$ cat src/rtl/ifu_prefetch_pkg.sv
// ifu_prefetch_pkg: shared widths and defaults for the instruction fetch unit
package ifu_prefetch_pkg;
   localparam int PORT_ADDR_WIDTH   = 32;
   localparam int PORT_DATA_WIDTH   = 32;
   localparam int IFU_DEPTH_DEFAULT = 4;
   localparam int IFU_PC_INC        = 4;
   // headroom for stale responses piling up across back-to-back redirects
   localparam int IFU_DROP_EXTRA    = 4;
endpackage

$ cat src/rtl/ifu_prefetch_if.sv
// ifu_prefetch_if: redirect/hold control, memory bus and decode handshake of the fetch unit
interface ifu_prefetch_if
   import ifu_prefetch_pkg::*;
#(
   parameter int ADDR_W = PORT_ADDR_WIDTH,
   parameter int DATA_W = PORT_DATA_WIDTH
) ();
   logic              flush;
   logic [ADDR_W-1:0] flush_pc;
   logic              hold;
   logic              req_valid;
   logic [ADDR_W-1:0] req_addr;
   logic              req_ready;
   logic              rsp_valid;
   logic [DATA_W-1:0] rsp_data;
   logic              inst_valid;
   logic [ADDR_W-1:0] pc;
   logic [DATA_W-1:0] inst_data;
   logic              inst_ready;
   modport master (
      input  flush, flush_pc, hold, req_ready, rsp_valid, rsp_data, inst_ready,
      output req_valid, req_addr, inst_valid, pc, inst_data
   );
   modport slave (
      output flush, flush_pc, hold, req_ready, rsp_valid, rsp_data, inst_ready,
      input  req_valid, req_addr, inst_valid, pc, inst_data
   );
endinterface

$ cat src/rtl/ifu_pf_queue.sv
// ifu_pf_queue: prefetch entries with separate alloc, fill and read pointers
module ifu_pf_queue #(
   parameter int ADDR_W = 32,
   parameter int DATA_W = 32,
   parameter int DEPTH  = 4,
   localparam int PTR_W = $clog2(DEPTH),
   localparam int CNT_W = PTR_W + 1
) (
   input  logic              clk,
   input  logic              rst_n,
   input  logic              clear,
   input  logic              alloc,
   input  logic [ADDR_W-1:0] alloc_pc,
   input  logic              fill,
   input  logic [DATA_W-1:0] fill_data,
   input  logic              pop,
   output logic [CNT_W-1:0]  used,
   output logic [CNT_W-1:0]  unfilled,
   output logic              head_valid,
   output logic [ADDR_W-1:0] head_pc,
   output logic [DATA_W-1:0] head_data
);
   logic [ADDR_W-1:0] pc_q [DEPTH];
   logic [DATA_W-1:0] data_q [DEPTH];
   logic [DEPTH-1:0]  filled_q;
   logic [PTR_W-1:0]  wr_ptr, fill_ptr, rd_ptr;
   assign head_valid = used != '0 && filled_q[rd_ptr];
   assign head_pc    = head_valid ? pc_q[rd_ptr] : '0;
   assign head_data  = head_valid ? data_q[rd_ptr] : '0;
   always_ff @(posedge clk) begin
      if (alloc && !clear) pc_q[wr_ptr] <= alloc_pc;
      if (fill && !clear) data_q[fill_ptr] <= fill_data;
   end
   always_ff @(posedge clk or negedge rst_n) begin
      if (!rst_n) begin
         wr_ptr   <= '0;
         fill_ptr <= '0;
         rd_ptr   <= '0;
         used     <= '0;
         unfilled <= '0;
         filled_q <= '0;
      end else if (clear) begin
         wr_ptr   <= '0;
         fill_ptr <= '0;
         rd_ptr   <= '0;
         used     <= '0;
         unfilled <= '0;
         filled_q <= '0;
      end else begin
         // alloc and fill never target the same slot: fill only touches already-allocated entries
         if (alloc) begin
            filled_q[wr_ptr] <= 1'b0;
            wr_ptr           <= wr_ptr + 1'b1;
         end
         if (fill) begin
            filled_q[fill_ptr] <= 1'b1;
            fill_ptr           <= fill_ptr + 1'b1;
         end
         if (pop) rd_ptr <= rd_ptr + 1'b1;
         used     <= used + CNT_W'(alloc) - CNT_W'(pop);
         unfilled <= unfilled + CNT_W'(alloc) - CNT_W'(fill);
      end
   end
endmodule

$ cat src/rtl/ifu_prefetch.sv
// ifu_prefetch: fetch PC, in-order request issue, stale-response dropping and redirect handling
module ifu_prefetch
   import ifu_prefetch_pkg::*;
#(
   parameter int              ADDR_W   = PORT_ADDR_WIDTH,
   parameter int              DATA_W   = PORT_DATA_WIDTH,
   parameter int              DEPTH    = IFU_DEPTH_DEFAULT,
   parameter logic [ADDR_W-1:0] RESET_PC = '0,
   parameter int              PC_INC   = IFU_PC_INC
) (
   input logic            clk,
   input logic            rst_n,
   ifu_prefetch_if.master bus
);
   localparam int CNT_W  = $clog2(DEPTH) + 1;
   localparam int DROP_W = CNT_W + IFU_DROP_EXTRA;
   logic [ADDR_W-1:0] fetch_pc;
   logic [DROP_W-1:0] drop_cnt, in_flight;
   logic [CNT_W-1:0]  used, unfilled;
   logic              issue, fill, pop, rsp_used;
   assign bus.req_valid = rst_n && !bus.hold && !bus.flush && used < CNT_W'(DEPTH);
   assign bus.req_addr  = fetch_pc;
   assign issue         = bus.req_valid && bus.req_ready;
   assign fill          = bus.rsp_valid && !bus.flush && drop_cnt == '0 && unfilled != '0;
   assign pop           = bus.inst_valid && bus.inst_ready && !bus.flush;
   // a response landing in the flush cycle retires one outstanding request on its own
   assign rsp_used      = bus.rsp_valid && (drop_cnt != '0 || unfilled != '0);
   assign in_flight     = drop_cnt + DROP_W'(unfilled) - DROP_W'(rsp_used);
   always_ff @(posedge clk or negedge rst_n) begin
      if (!rst_n) begin
         fetch_pc <= RESET_PC;
         drop_cnt <= '0;
      end else if (bus.flush) begin
         fetch_pc <= bus.flush_pc;
         drop_cnt <= in_flight;
      end else begin
         if (issue) fetch_pc <= fetch_pc + ADDR_W'(PC_INC);
         if (bus.rsp_valid && drop_cnt != '0) drop_cnt <= drop_cnt - 1'b1;
      end
   end
   ifu_pf_queue #(.ADDR_W(ADDR_W), .DATA_W(DATA_W), .DEPTH(DEPTH)) u_queue (
      .clk       (clk),
      .rst_n     (rst_n),
      .clear     (bus.flush),
      .alloc     (issue),
      .alloc_pc  (fetch_pc),
      .fill      (fill),
      .fill_data (bus.rsp_data),
      .pop       (pop),
      .used      (used),
      .unfilled  (unfilled),
      .head_valid(bus.inst_valid),
      .head_pc   (bus.pc),
      .head_data (bus.inst_data)
   );
   rsp_tracked: assert property (@(posedge clk) disable iff (!rst_n)
      bus.rsp_valid && !bus.flush && drop_cnt == '0 |-> unfilled != '0);
endmodule

$ cat src/flat_wrapper.sv
// flat-port wrapper written by rule: the top's interface ports become plain ports
module ifu_prefetch_flat import ifu_prefetch_pkg::*;
#(
   parameter int              ADDR_W   = PORT_ADDR_WIDTH,
   parameter int              DATA_W   = PORT_DATA_WIDTH,
   parameter int              DEPTH    = IFU_DEPTH_DEFAULT,
   parameter logic [ADDR_W-1:0] RESET_PC = '0,
   parameter int              PC_INC   = IFU_PC_INC
)
  (clk, rst_n, bus_flush, bus_flush_pc, bus_hold, bus_req_ready, bus_rsp_valid, bus_rsp_data, bus_inst_ready, bus_req_valid, bus_req_addr, bus_inst_valid, bus_pc, bus_inst_data);
  ifu_prefetch_if #(.ADDR_W(ADDR_W), .DATA_W(DATA_W)) bus_i ();
  input logic clk;
  input logic rst_n;
  input wire logic [$bits(bus_i.flush)-1:0] bus_flush;
  input wire logic [$bits(bus_i.flush_pc)-1:0] bus_flush_pc;
  input wire logic [$bits(bus_i.hold)-1:0] bus_hold;
  input wire logic [$bits(bus_i.req_ready)-1:0] bus_req_ready;
  input wire logic [$bits(bus_i.rsp_valid)-1:0] bus_rsp_valid;
  input wire logic [$bits(bus_i.rsp_data)-1:0] bus_rsp_data;
  input wire logic [$bits(bus_i.inst_ready)-1:0] bus_inst_ready;
  output wire logic [$bits(bus_i.req_valid)-1:0] bus_req_valid;
  output wire logic [$bits(bus_i.req_addr)-1:0] bus_req_addr;
  output wire logic [$bits(bus_i.inst_valid)-1:0] bus_inst_valid;
  output wire logic [$bits(bus_i.pc)-1:0] bus_pc;
  output wire logic [$bits(bus_i.inst_data)-1:0] bus_inst_data;
  assign bus_i.flush = bus_flush;
  assign bus_i.flush_pc = bus_flush_pc;
  assign bus_i.hold = bus_hold;
  assign bus_i.req_ready = bus_req_ready;
  assign bus_i.rsp_valid = bus_rsp_valid;
  assign bus_i.rsp_data = bus_rsp_data;
  assign bus_i.inst_ready = bus_inst_ready;
  assign bus_req_valid = bus_i.req_valid;
  assign bus_req_addr = bus_i.req_addr;
  assign bus_inst_valid = bus_i.inst_valid;
  assign bus_pc = bus_i.pc;
  assign bus_inst_data = bus_i.inst_data;
  ifu_prefetch #(.ADDR_W(ADDR_W), .DATA_W(DATA_W), .DEPTH(DEPTH), .RESET_PC(RESET_PC), .PC_INC(PC_INC)) u_core (.clk(clk), .rst_n(rst_n), .bus(bus_i));
endmodule
$ cat config.mk
export PLATFORM = ihp-sg13g2
export DESIGN_NAME = ifu_prefetch_flat
export DESIGN_NICKNAME = d
export VERILOG_FILES = /design/src/rtl/ifu_prefetch_pkg.sv /design/src/rtl/ifu_prefetch_if.sv /design/src/rtl/ifu_pf_queue.sv /design/src/rtl/ifu_prefetch.sv /design/src/flat_wrapper.sv
export SDC_FILE = /design/constraint.sdc
export NUM_CORES = 1
export LEC_CHECK = 0
export BUFFER_PORTS_ARGS = -buffer_cell sg13g2_buf_4
export CAP_MARGIN = 10
export CORE_MARGIN = 24
export CORE_UTILIZATION = 47
export DETAILED_ROUTE_END_ITERATION = 12
export PLACE_DENSITY = 0.68
export SLEW_MARGIN = 25
export SYNTH_ARGS = -nofsm -noshare
export SYNTH_HDL_FRONTEND = slang
export SYNTH_SLANG_ARGS = --single-unit
$ cat constraint.sdc
create_clock -name clk -period 1.5 [get_ports clk]
set_input_delay 0.3 -clock clk [delete_from_list [all_inputs] [get_ports clk]]
set_output_delay 0.3 -clock clk [all_outputs]
set_load 0.03 [all_outputs]
== Word-level counts from Yosys, hierarchy flattened ==
Memory sizes are Yosys's and may differ from the RTL's.
Index checks and enable logic that the tools add are counted.
Word-level totals
  register bits: 55
  bits in writable memories: 256
  input port bits: 71
  memories kept: 2
Cells by class
  add/sub/neg operators: 11
  $lt $le $gt $ge: 6
  multiplexer cells: 28
  bitwise gates (word level): 3
  reductions and logical operators: 27
Memories
  u_core.u_queue.data_q: words 4, width 32, rd ports 1, clocked after Yosys merged registers in 0, write ports 1, line ifu_pf_queue.sv:24  | logic [DATA_W-1:0] data_q [DEPTH];
  u_core.u_queue.pc_q: words 4, width 32, rd ports 1, clocked after Yosys merged registers in 0, write ports 1, line ifu_pf_queue.sv:23  | logic [ADDR_W-1:0] pc_q [DEPTH];
Operator list (count)
  2-to-1 mux 32 bit: 4
  adder 32 x 3 -> 32 bit, second input constant: 1
  logical AND 1 bit: 16
  2-to-1 mux 4 bit: 4
  2-to-1 mux 7 bit: 2
  2-to-1 mux 2 bit: 6
  < comparator 2 x 3 -> 1 bit, second input constant: 3
  nonzero test 2 bit: 4
  adder 7 x 3 -> 7 bit: 1
  logical NOT 7 bit: 1
  2-to-1 mux 1 bit: 7
  nonzero test 7 bit: 1
  subtractor 7 x 1 -> 7 bit: 1
  subtractor 7 x 1 -> 7 bit, second input constant: 1
  adder 2 x 1 -> 2 bit, second input constant: 3
  adder 3 x 1 -> 3 bit: 2
  2-to-1 mux 3 bit: 2
  nonzero test 3 bit: 2
  subtractor 3 x 1 -> 3 bit: 2
  AND 4 bit: 1
  demux 1 bit (select 2 bit): 2
  >= comparator 2 x 1 -> 1 bit, second input constant: 2
  inverter 4 bit: 1
  bitwise OR 4 bit: 1
  4 further kinds: 5

== Depth between registers and ports, before layout ==
Gate-level depths: netlist (run 1).
  word-level depth: 11
  mapped depth: 10

== Cells and area by module ==
Synthesis (run 1) repeated with hierarchy kept, for this count alone.
Unflattened totals
  cell total of the unflattened synthesis: 1354
  area total of the unflattened synthesis: 28683.2 um^2
By module, submodules not included
  ifu_pf_queue: instances 1, cells each 1017, area each 23933.7 um^2, seq. area each 13325.0 um^2
  ifu_prefetch: instances 1, cells each 337, area each 4749.5 um^2, seq. area each 1910.6 um^2

== Least setup slack after synthesis (run 1) ==
OpenSTA, ideal clock, no wires.
  kind: flip-flop to output port
  start point: register u_core.u_queue.rd_ptr[0]
  end point: output bus_inst_data[0]
  data arrival time: 1.240 ns
  required time: 1.200 ns
  setup slack: -0.040 ns
  cell stages (with the launch flop): 6
  cells stage by stage: dfrbpq_1 buf_2 buf_2 buf_1 mux4_1 and2_1
Between the ends
  cells in the longest elaborated chain, start to end: 4
  elaborated cells between the ends (all ways): 5
  classes of those cells: 3 x mux; 1 x reduce/logical; 1 x memory
Ends and longest elaborated chain
  start: declaration: line ifu_pf_queue.sv:26  | logic [PTR_W-1:0] wr_ptr, fill_ptr, rd_ptr;
  start signal: assignment: line ifu_pf_queue.sv:59  | if (pop) rd_ptr <= rd_ptr + 1'b1;
  binary-select mux 1 bit (select 2 bit): line ifu_pf_queue.sv:27  | assign head_valid = used != '0 && filled_q[rd_ptr];
  2-to-1 mux 1 bit (not written as such): line ifu_pf_queue.sv:27
  logical AND 1 bit: line ifu_pf_queue.sv:27
  2-to-1 mux 32 bit (*): line ifu_pf_queue.sv:29  | assign head_data = head_valid ? data_q[rd_ptr] : '0;
  end: declaration: line flat_wrapper.sv:25  | output wire logic [$bits(bus_i.inst_data)-1:0] bus_inst_data;
Every way passes the cells marked *; elsewhere a longest branch is shown, timed or not. The select of a mux whose other input is x is not followed.

== Final worst setup path (run 1) ==
  start point: register u_core.u_queue.rd_ptr[0]
  end point: output bus_pc[4]
Between the ends
  cells in the longest elaborated chain, start to end: 4
  elaborated cells between the ends (all ways): 5
  classes of those cells: 3 x mux; 1 x reduce/logical; 1 x memory
Ends and longest elaborated chain
  binary-select mux 1 bit (select 2 bit): line ifu_pf_queue.sv:27
  2-to-1 mux 1 bit (not written as such): line ifu_pf_queue.sv:27
  logical AND 1 bit: line ifu_pf_queue.sv:27
  2-to-1 mux 32 bit (*): line ifu_pf_queue.sv:28  | assign head_pc = head_valid ? pc_q[rd_ptr] : '0;
  end: declaration: line flat_wrapper.sv:24  | output wire logic [$bits(bus_i.pc)-1:0] bus_pc;
Marked as above.

==> flow_summary.yaml, run 1 <==
clocking:
  clock_path_buffers: 3
  root_buffer: "buf_8"
  h-tree-depth: 3
  insertion_delay_ns: 0.30
  cts_tree: "done"
  cts_inserted_buffers: 48
  clock_sinks: 311
  clk_pin_slew_ns: 0.03
timing:
  drv_fanout: 0
  fmax_mhz: 627
  tightest_slew_ns: 0.257
  fin_skew_ns: 0.00526
  setup_violations: 63
  fin_ws_ns: -0.0961
  drv_slew: 0
  rsz0062_at_grt: "true"
  maxSlewHeadroom_pct: 89.8
  holdWs_ns: 0.188
  final.period_utilization_pct: 106
  min_period_ns: 1.60
  finalHoldViolCount: 0
drt:
  route.detailed.drc: 0
  ant_nets: 0
  routed_wl_um: 53500
  vias_per_cell: 5.87
  routedWlPerCell_um: 30.7
  firstDrtPassIters: 4
  via_count: 10200
  drt_iter0_drc: 576
hold_path:
  hold_depth: 3
  min_path_type: "in2reg"
  holdPathEnd: "u_core.bus.req_addr[19]$_DFFE_PN0P_"
  min_from: "bus_flush_pc[19]"
global_routing:
  grt_max_degree: 9
  antenna_found_initial: 0
  busiest_layer: "Metal2"
  grt.total_usage_pct: 8.22
  use_metal2_pct: 20.2
  grt_pass1_wl_um: 81500
  metal4_usage_pct: 0.132
  grt_pass1_vias: 11100
  overflow: 0
  use_metal3_pct: 13.2
power_and_ir_drop:
  max-vdd-ir-drop_mv: 36.3
  power_density_nw_per_um2: 567
  power.leakage_nw: 1670
critical_path:
  reg2reg_to: "u_core.u_queue.used[1]$_DFF_PN0_"
  reg2regPathDepth: 9
  path_delay_family: "buffers and inverters"
  rrSetupSlack_ns: 0.02
  path_buf_inv: 4
  rr_startpoint: "u_core.u_queue.rd_ptr[0]$_DFFE_PN0P_"
  cp_max_fo: 8
  worstSetupPathType: "reg2out"
  max_stage_delay_ns: 0.20
  cpMostUsedCell: "buf_8"
  cp.arrival_ns: 1.30
  critPathSlowestCell: "mux4_1"
  cp-start-kind: "flop"
  path_cells: "mux4_1 -> nor2b_2 -> buf_8 -> buf_16 -> buf_1 -> and2_2 -> buf_8"
  required_ns: 1.20
  end_kind: "output pin"
die:
  start_util_pct: 47.9
  dieArea_um2: 84500
  rows: 63
  n_tap_cell: 0
  die_h_um: 291
  die_width_um: 291
  num_io_pins: 169
  coreArea_um2: 57700
logic_synthesis:
  syn-instance-count: 1177
  syn_area_per_cell_um2: 23.5
  synth_ff_type: "dfrbpq_1"
  ys_seq_area_share_pct: 55.1
  synth.cell_area_um2: 27700
  synth_top_cell_by_area: "dfrbpq_1"
  yosys.area.top_type_share_pct: 55.1
  synthDistinctLibCells: 36
  synth.area.top_cells: "dfrbpq_1 (55%), mux2_1 (16%), mux4_1 (8.9%), and2_1 (2.4%), buf_8 (2.1%)"
  ys_ff_latch: 311
  ys_warn_count: 1
layout:
  post-route-util_pct: 62.3
  drive_gt1_share_pct: 20.9
  final_cells: 1743
  layout_commonest_cell: "dfrbpq_1"
  n_antenna_cell: 0
  fin_area_um2: 36000
  layout.nets: 1814
  area_delta_synth_final_pct: 30.0
  layout_common_cells: "dfrbpq_1 (308), tiehi (256), mux2_1 (245), buf_4 (144), buf_1 (107)"
outcome:
  status: "finished with violations"
  violations: "negative setup slack"
placement:
  portBuffers: 168
  dp.cells: 1678
  dpl_cell_area_um2: 32700
  finalWeightedCongestion: 0.523
  hpwl_um: 41300
run:
  drv_cap: 0
[worst max path at each step]
stage,from,endpoint,slack (ns),cells after the start
2_1_floorplan,u_core.u_queue.rd_ptr[0]$_DFFE_PN0P_,bus_inst_data[0],-0.04,5
3_3_place_gp,rst_n,u_core.u_queue.pc_q[1][7]$_DFFE_PP_,-0.02,8
3_5_place_dp,bus_flush,u_core.u_queue.data_q[1][5]$_DFFE_PP_,-0.13,9
4_1_cts,u_core.u_queue.rd_ptr[0]$_DFFE_PN0P_,bus_pc[1],-0.14,7
5_1_grt,u_core.u_queue.rd_ptr[0]$_DFFE_PN0P_,bus_pc[4],-0.20,7
6_report,u_core.u_queue.rd_ptr[0]$_DFFE_PN0P_,bus_pc[4],-0.1,7
[cells in the mapped netlist, drive strengths merged, types with 6 or more instances]
cell and count:
and2 73, xnor2 13, a21o 6, dfrbpq 311, xor2 6, mux4 65
nor3 23, nor2b 8, nor2 43, nor4 7, nand4 11, a221oi 9
nand2 48, mux2 247, nand2b 7, nand3 26, a22oi 19, and3 8
o21ai 54, a21oi 27, inv 28, buf 117, or2 6, nand3b 6
[per-stage QoR]
step / power, mW / setup TNS [ns] / setup slack (ns)
global placement: 13.8 / -0.215 / -0.0187
detailed placement: 13.8 / -1.49 / -0.131
global route: 21.0 / -10.70 / -0.196
finish: 20.4 / -4.21 / -0.0961
floorplan: 13.3 / -0.798 / -0.0399
CTS: 20.5 / -7.20 / -0.144
[worst min-delay path: stages]
cell	delay (ns)
buf_4	0.06
nand2_1	0.04
nand3_1	0.05
[logic make-up (layout without fill, tap and decap cells)]
| family | after synthesis | in the layout | share of synthesized area, % |
|---|---|---|---|
| and+or+nand+nor | 274 | 274 | 9.06 |
| DFF | 311 | 311 | 55.1 |
| buffers and inverters | 145 | 456 | 5.56 |
| xor gates and xnor gates | 19 | 19 | 0.997 |
| other | 1 | 256 | 0.0262 |
| AOI/OAI and AO/OA | 115 | 115 | 4.15 |
| muxes | 312 | 312 | 25.2 |
[what timing repair did]
item	4_1_cts	5_1_grt
pin swaps	1	8
gates resized for setup	116	33
setup endpoints to repair	73	88
setup buffers	6	10
hold buffers	0	0
[flip-flops by register name, indices dropped and copies added, names as in the netlist, 3 cells and up]
name,count
u_core.u_queue.used,3
u_core.bus.req_addr,32
u_core.u_queue.unfilled,3
u_core.u_queue.data_q,128
u_core.drop_cnt,7
u_core.u_queue.pc_q,128
u_core.u_queue.filled_q,4
[power breakdown]
part | internal [mW] | switching (mW)
combinational | 0.797 | 0.816
clock | 4.30 | 2.36
sequential | 11.9 | 0.233
[layout make-up]
cell class,instances,area (um^2)
timing repair buffer,378,5730
fill,2689,21700
sequential,311,15200
tie,256,1860
inverter,28,152
multi-input combinational,720,11000
clock inverter,1,5.44
clock buffer,49,2030
[metal layers]
layer | up-vias | wire [um]
Metal5 | - | 20
Metal4 | 2 | 1060
Metal3 | 160 | 23600
Metal2 | 4673 | 28800
Metal1 | 5390 | -
Note: power is estimated with default switching activity, not from simulation.
==> inputs of run 2 (changes only) <==
--- a/config.mk
+++ b/config.mk
@@ -7,10 +7,11 @@
 export LEC_CHECK = 0
 export BUFFER_PORTS_ARGS = -buffer_cell sg13g2_buf_4
 export CAP_MARGIN = 10
-export CORE_MARGIN = 24
+export CORE_MARGIN = 35
 export CORE_UTILIZATION = 47
+export CTS_CLUSTER_DIAMETER = 120
 export DETAILED_ROUTE_END_ITERATION = 12
-export PLACE_DENSITY = 0.68
+export PLACE_DENSITY = 0.66
 export SLEW_MARGIN = 25
 export SYNTH_ARGS = -nofsm -noshare
 export SYNTH_HDL_FRONTEND = slang
==> constraint.sdc (replaced) <==
create_clock -name clk -period 1.6 [get_ports clk]
set_input_delay 0.32 -clock clk [delete_from_list [all_inputs] [get_ports clk]]
set_output_delay 0.32 -clock clk [all_outputs]
set_load 0.03 [all_outputs]
==> flow_summary.yaml, run 2 (synthesis results as in run 1) <==
power_and_ir_drop:
  power.leakage_nw: 1690
  power_density_nw_per_um2: 540
  max-vdd-ir-drop_mv: 7.13
run:
  drv_cap: 0
layout:
  drive_gt1_share_pct: 19.7
  layout.nets: 1787
  n_antenna_cell: 0
  layout_common_cells: "dfrbpq_1 (310), tiehi (256), mux2_1 (245), buf_4 (140), buf_1 (97)"
  final_cells: 1716
  layout_commonest_cell: "dfrbpq_1"
  area_delta_synth_final_pct: 28.3
timing:
  finalHoldViolCount: 0
  fin_setup_tns_ns: -2.52
  fin_ws_ns: -0.0737
  fmax_mhz: 597
  final.period_utilization_pct: 105
  fin_skew_ns: 0.00538
  min_period_ns: 1.67
  tightest_slew_ns: 0.303
  maxSlewHeadroom_pct: 87.9
  drv_fanout: 0
  rsz0062_at_grt: "true"
  setup_violations: 58
  drv_slew: 0
global_routing:
  antenna_found_initial: 0
  grt_max_degree: 9
  overflow: 0
  grt_pass1_vias: 11000
  grt.total_usage_pct: 7.33
  grt_pass1_wl_um: 83900
clocking:
  clock_sinks: 311
  cts_tree: "done"
  insertion_delay_ns: 0.31
  clock_path_buffers: 3
  cts_inserted_buffers: 48
  h-tree-depth: 3
  clk_pin_slew_ns: 0.03
  root_buffer: "buf_8"
drt:
  via_count: 10200
  drt_iter0_drc: 479
  vias_per_cell: 5.94
  routed_wl_um: 56000
  routedWlPerCell_um: 32.6
  ant_nets: 0
  route.detailed.drc: 0
  firstDrtPassIters: 4
placement:
  dp.cells: 1652
  hpwl_um: 43500
  place_ws_ns: 0.0112
  finalWeightedCongestion: 0.513
  portBuffers: 168
die:
  rows: 63
  start_util_pct: 47.9
  die_h_um: 313
  n_tap_cell: 0
  num_io_pins: 169
  dieArea_um2: 97800
  coreArea_um2: 57700
  die_width_um: 313
critical_path:
  worstSetupPathType: "reg2out"
  cp-start-kind: "flop"
  rr_startpoint: "u_core.bus.req_addr[10]$_DFFE_PN0P_"
  cp.arrival_ns: 1.35
  required_ns: 1.28
  end_kind: "output pin"
  cp_max_fo: 8
  worstSetupStartpoint: "u_core.u_queue.rd_ptr[0]$_DFFE_PN0P_"
outcome:
  violations: "negative setup slack"
  status: "finished with violations"
hold_path:
  min_from: "bus_flush_pc[15]"
  min_path_type: "in2reg"
## run 2: cell types whose count changed in the layout (fill, tap and decap cells not counted), sizes merged
cell and change:
buf -27
## run 2: path summary, 6_finish.rpt
check	to	slack, ns	cells after the start
setup / recovery	bus_pc[6]	-0.07	7
hold / removal	u_core.bus.req_addr[15]$_DFFE_PN0P_	0.20	3
setup reg to reg	u_core.bus.req_addr[16]$_DFFE_PN0P_	0.09	8
hold reg to reg	u_core.u_queue.pc_q[2][31]$_DFFE_PP_	0.28	2
max in group asynchronous	u_core.bus.req_addr[10]$_DFFE_PN0P_	0.55	4
min in group asynchronous	u_core.drop_cnt[4]$_DFFE_PN0P_	0.21	1
## run 2: area by class of cell
cell class | instances | area [um^2]
sequential | 311 | 15200
clock inverter | 1 | 5.44
clock buffer | 49 | 2030
fill | 2740 | 22200
multi-input combinational | 720 | 10900
tie | 256 | 1860
timing repair buffer | 351 | 5290
inverter | 28 | 152
## run 2: power breakdown
| group | switching, mW | internal, mW |
|---|---|---|
| combinational | 0.764 | 0.742 |
| clock | 2.26 | 4.04 |
| sequential | 0.217 | 11.2 |
| total | 3.24 | 15.9 |
## run 2: layer usage
metal	global-route usage, %	up-vias	routed length, um
Metal1	-	5346	-
Metal4	0	0	868
Metal5	0	-	0
Metal2	18.2	4696	30600
Metal3	11.7	156	24500
## run 2: what timing repair did
action                                  CTS  global route
endpoints found under the setup margin   65            76
pin swaps                                 4             1
cloned                                    0             0
hold buffers                              0             0
setup buffers                             5             9
resized for setup                       116            33
## run 2: stage by stage
step	total power, mW	instance area (um^2)	util, %	hold slack (ns)
after global routing	19.6	35500	61.5	0.162
after global placement	12.9	32200	55.8	0.272
final	19.2	35500	61.5	0.196
after detailed placement	13.0	32200	55.8	0.279
after CTS	19.2	35200	60.9	0.168
after floorplan	12.5	29500	-	0.262
## run 2: worst max-delay path, cell delays in order, from the launching register on
cell,delay (ns)
dfrbpq_2,0.20
mux4_1,0.21
nor2b_2,0.15
buf_8,0.12
buf_16,0.08
buf_1,0.07
and2_2,0.12
buf_8,0.08
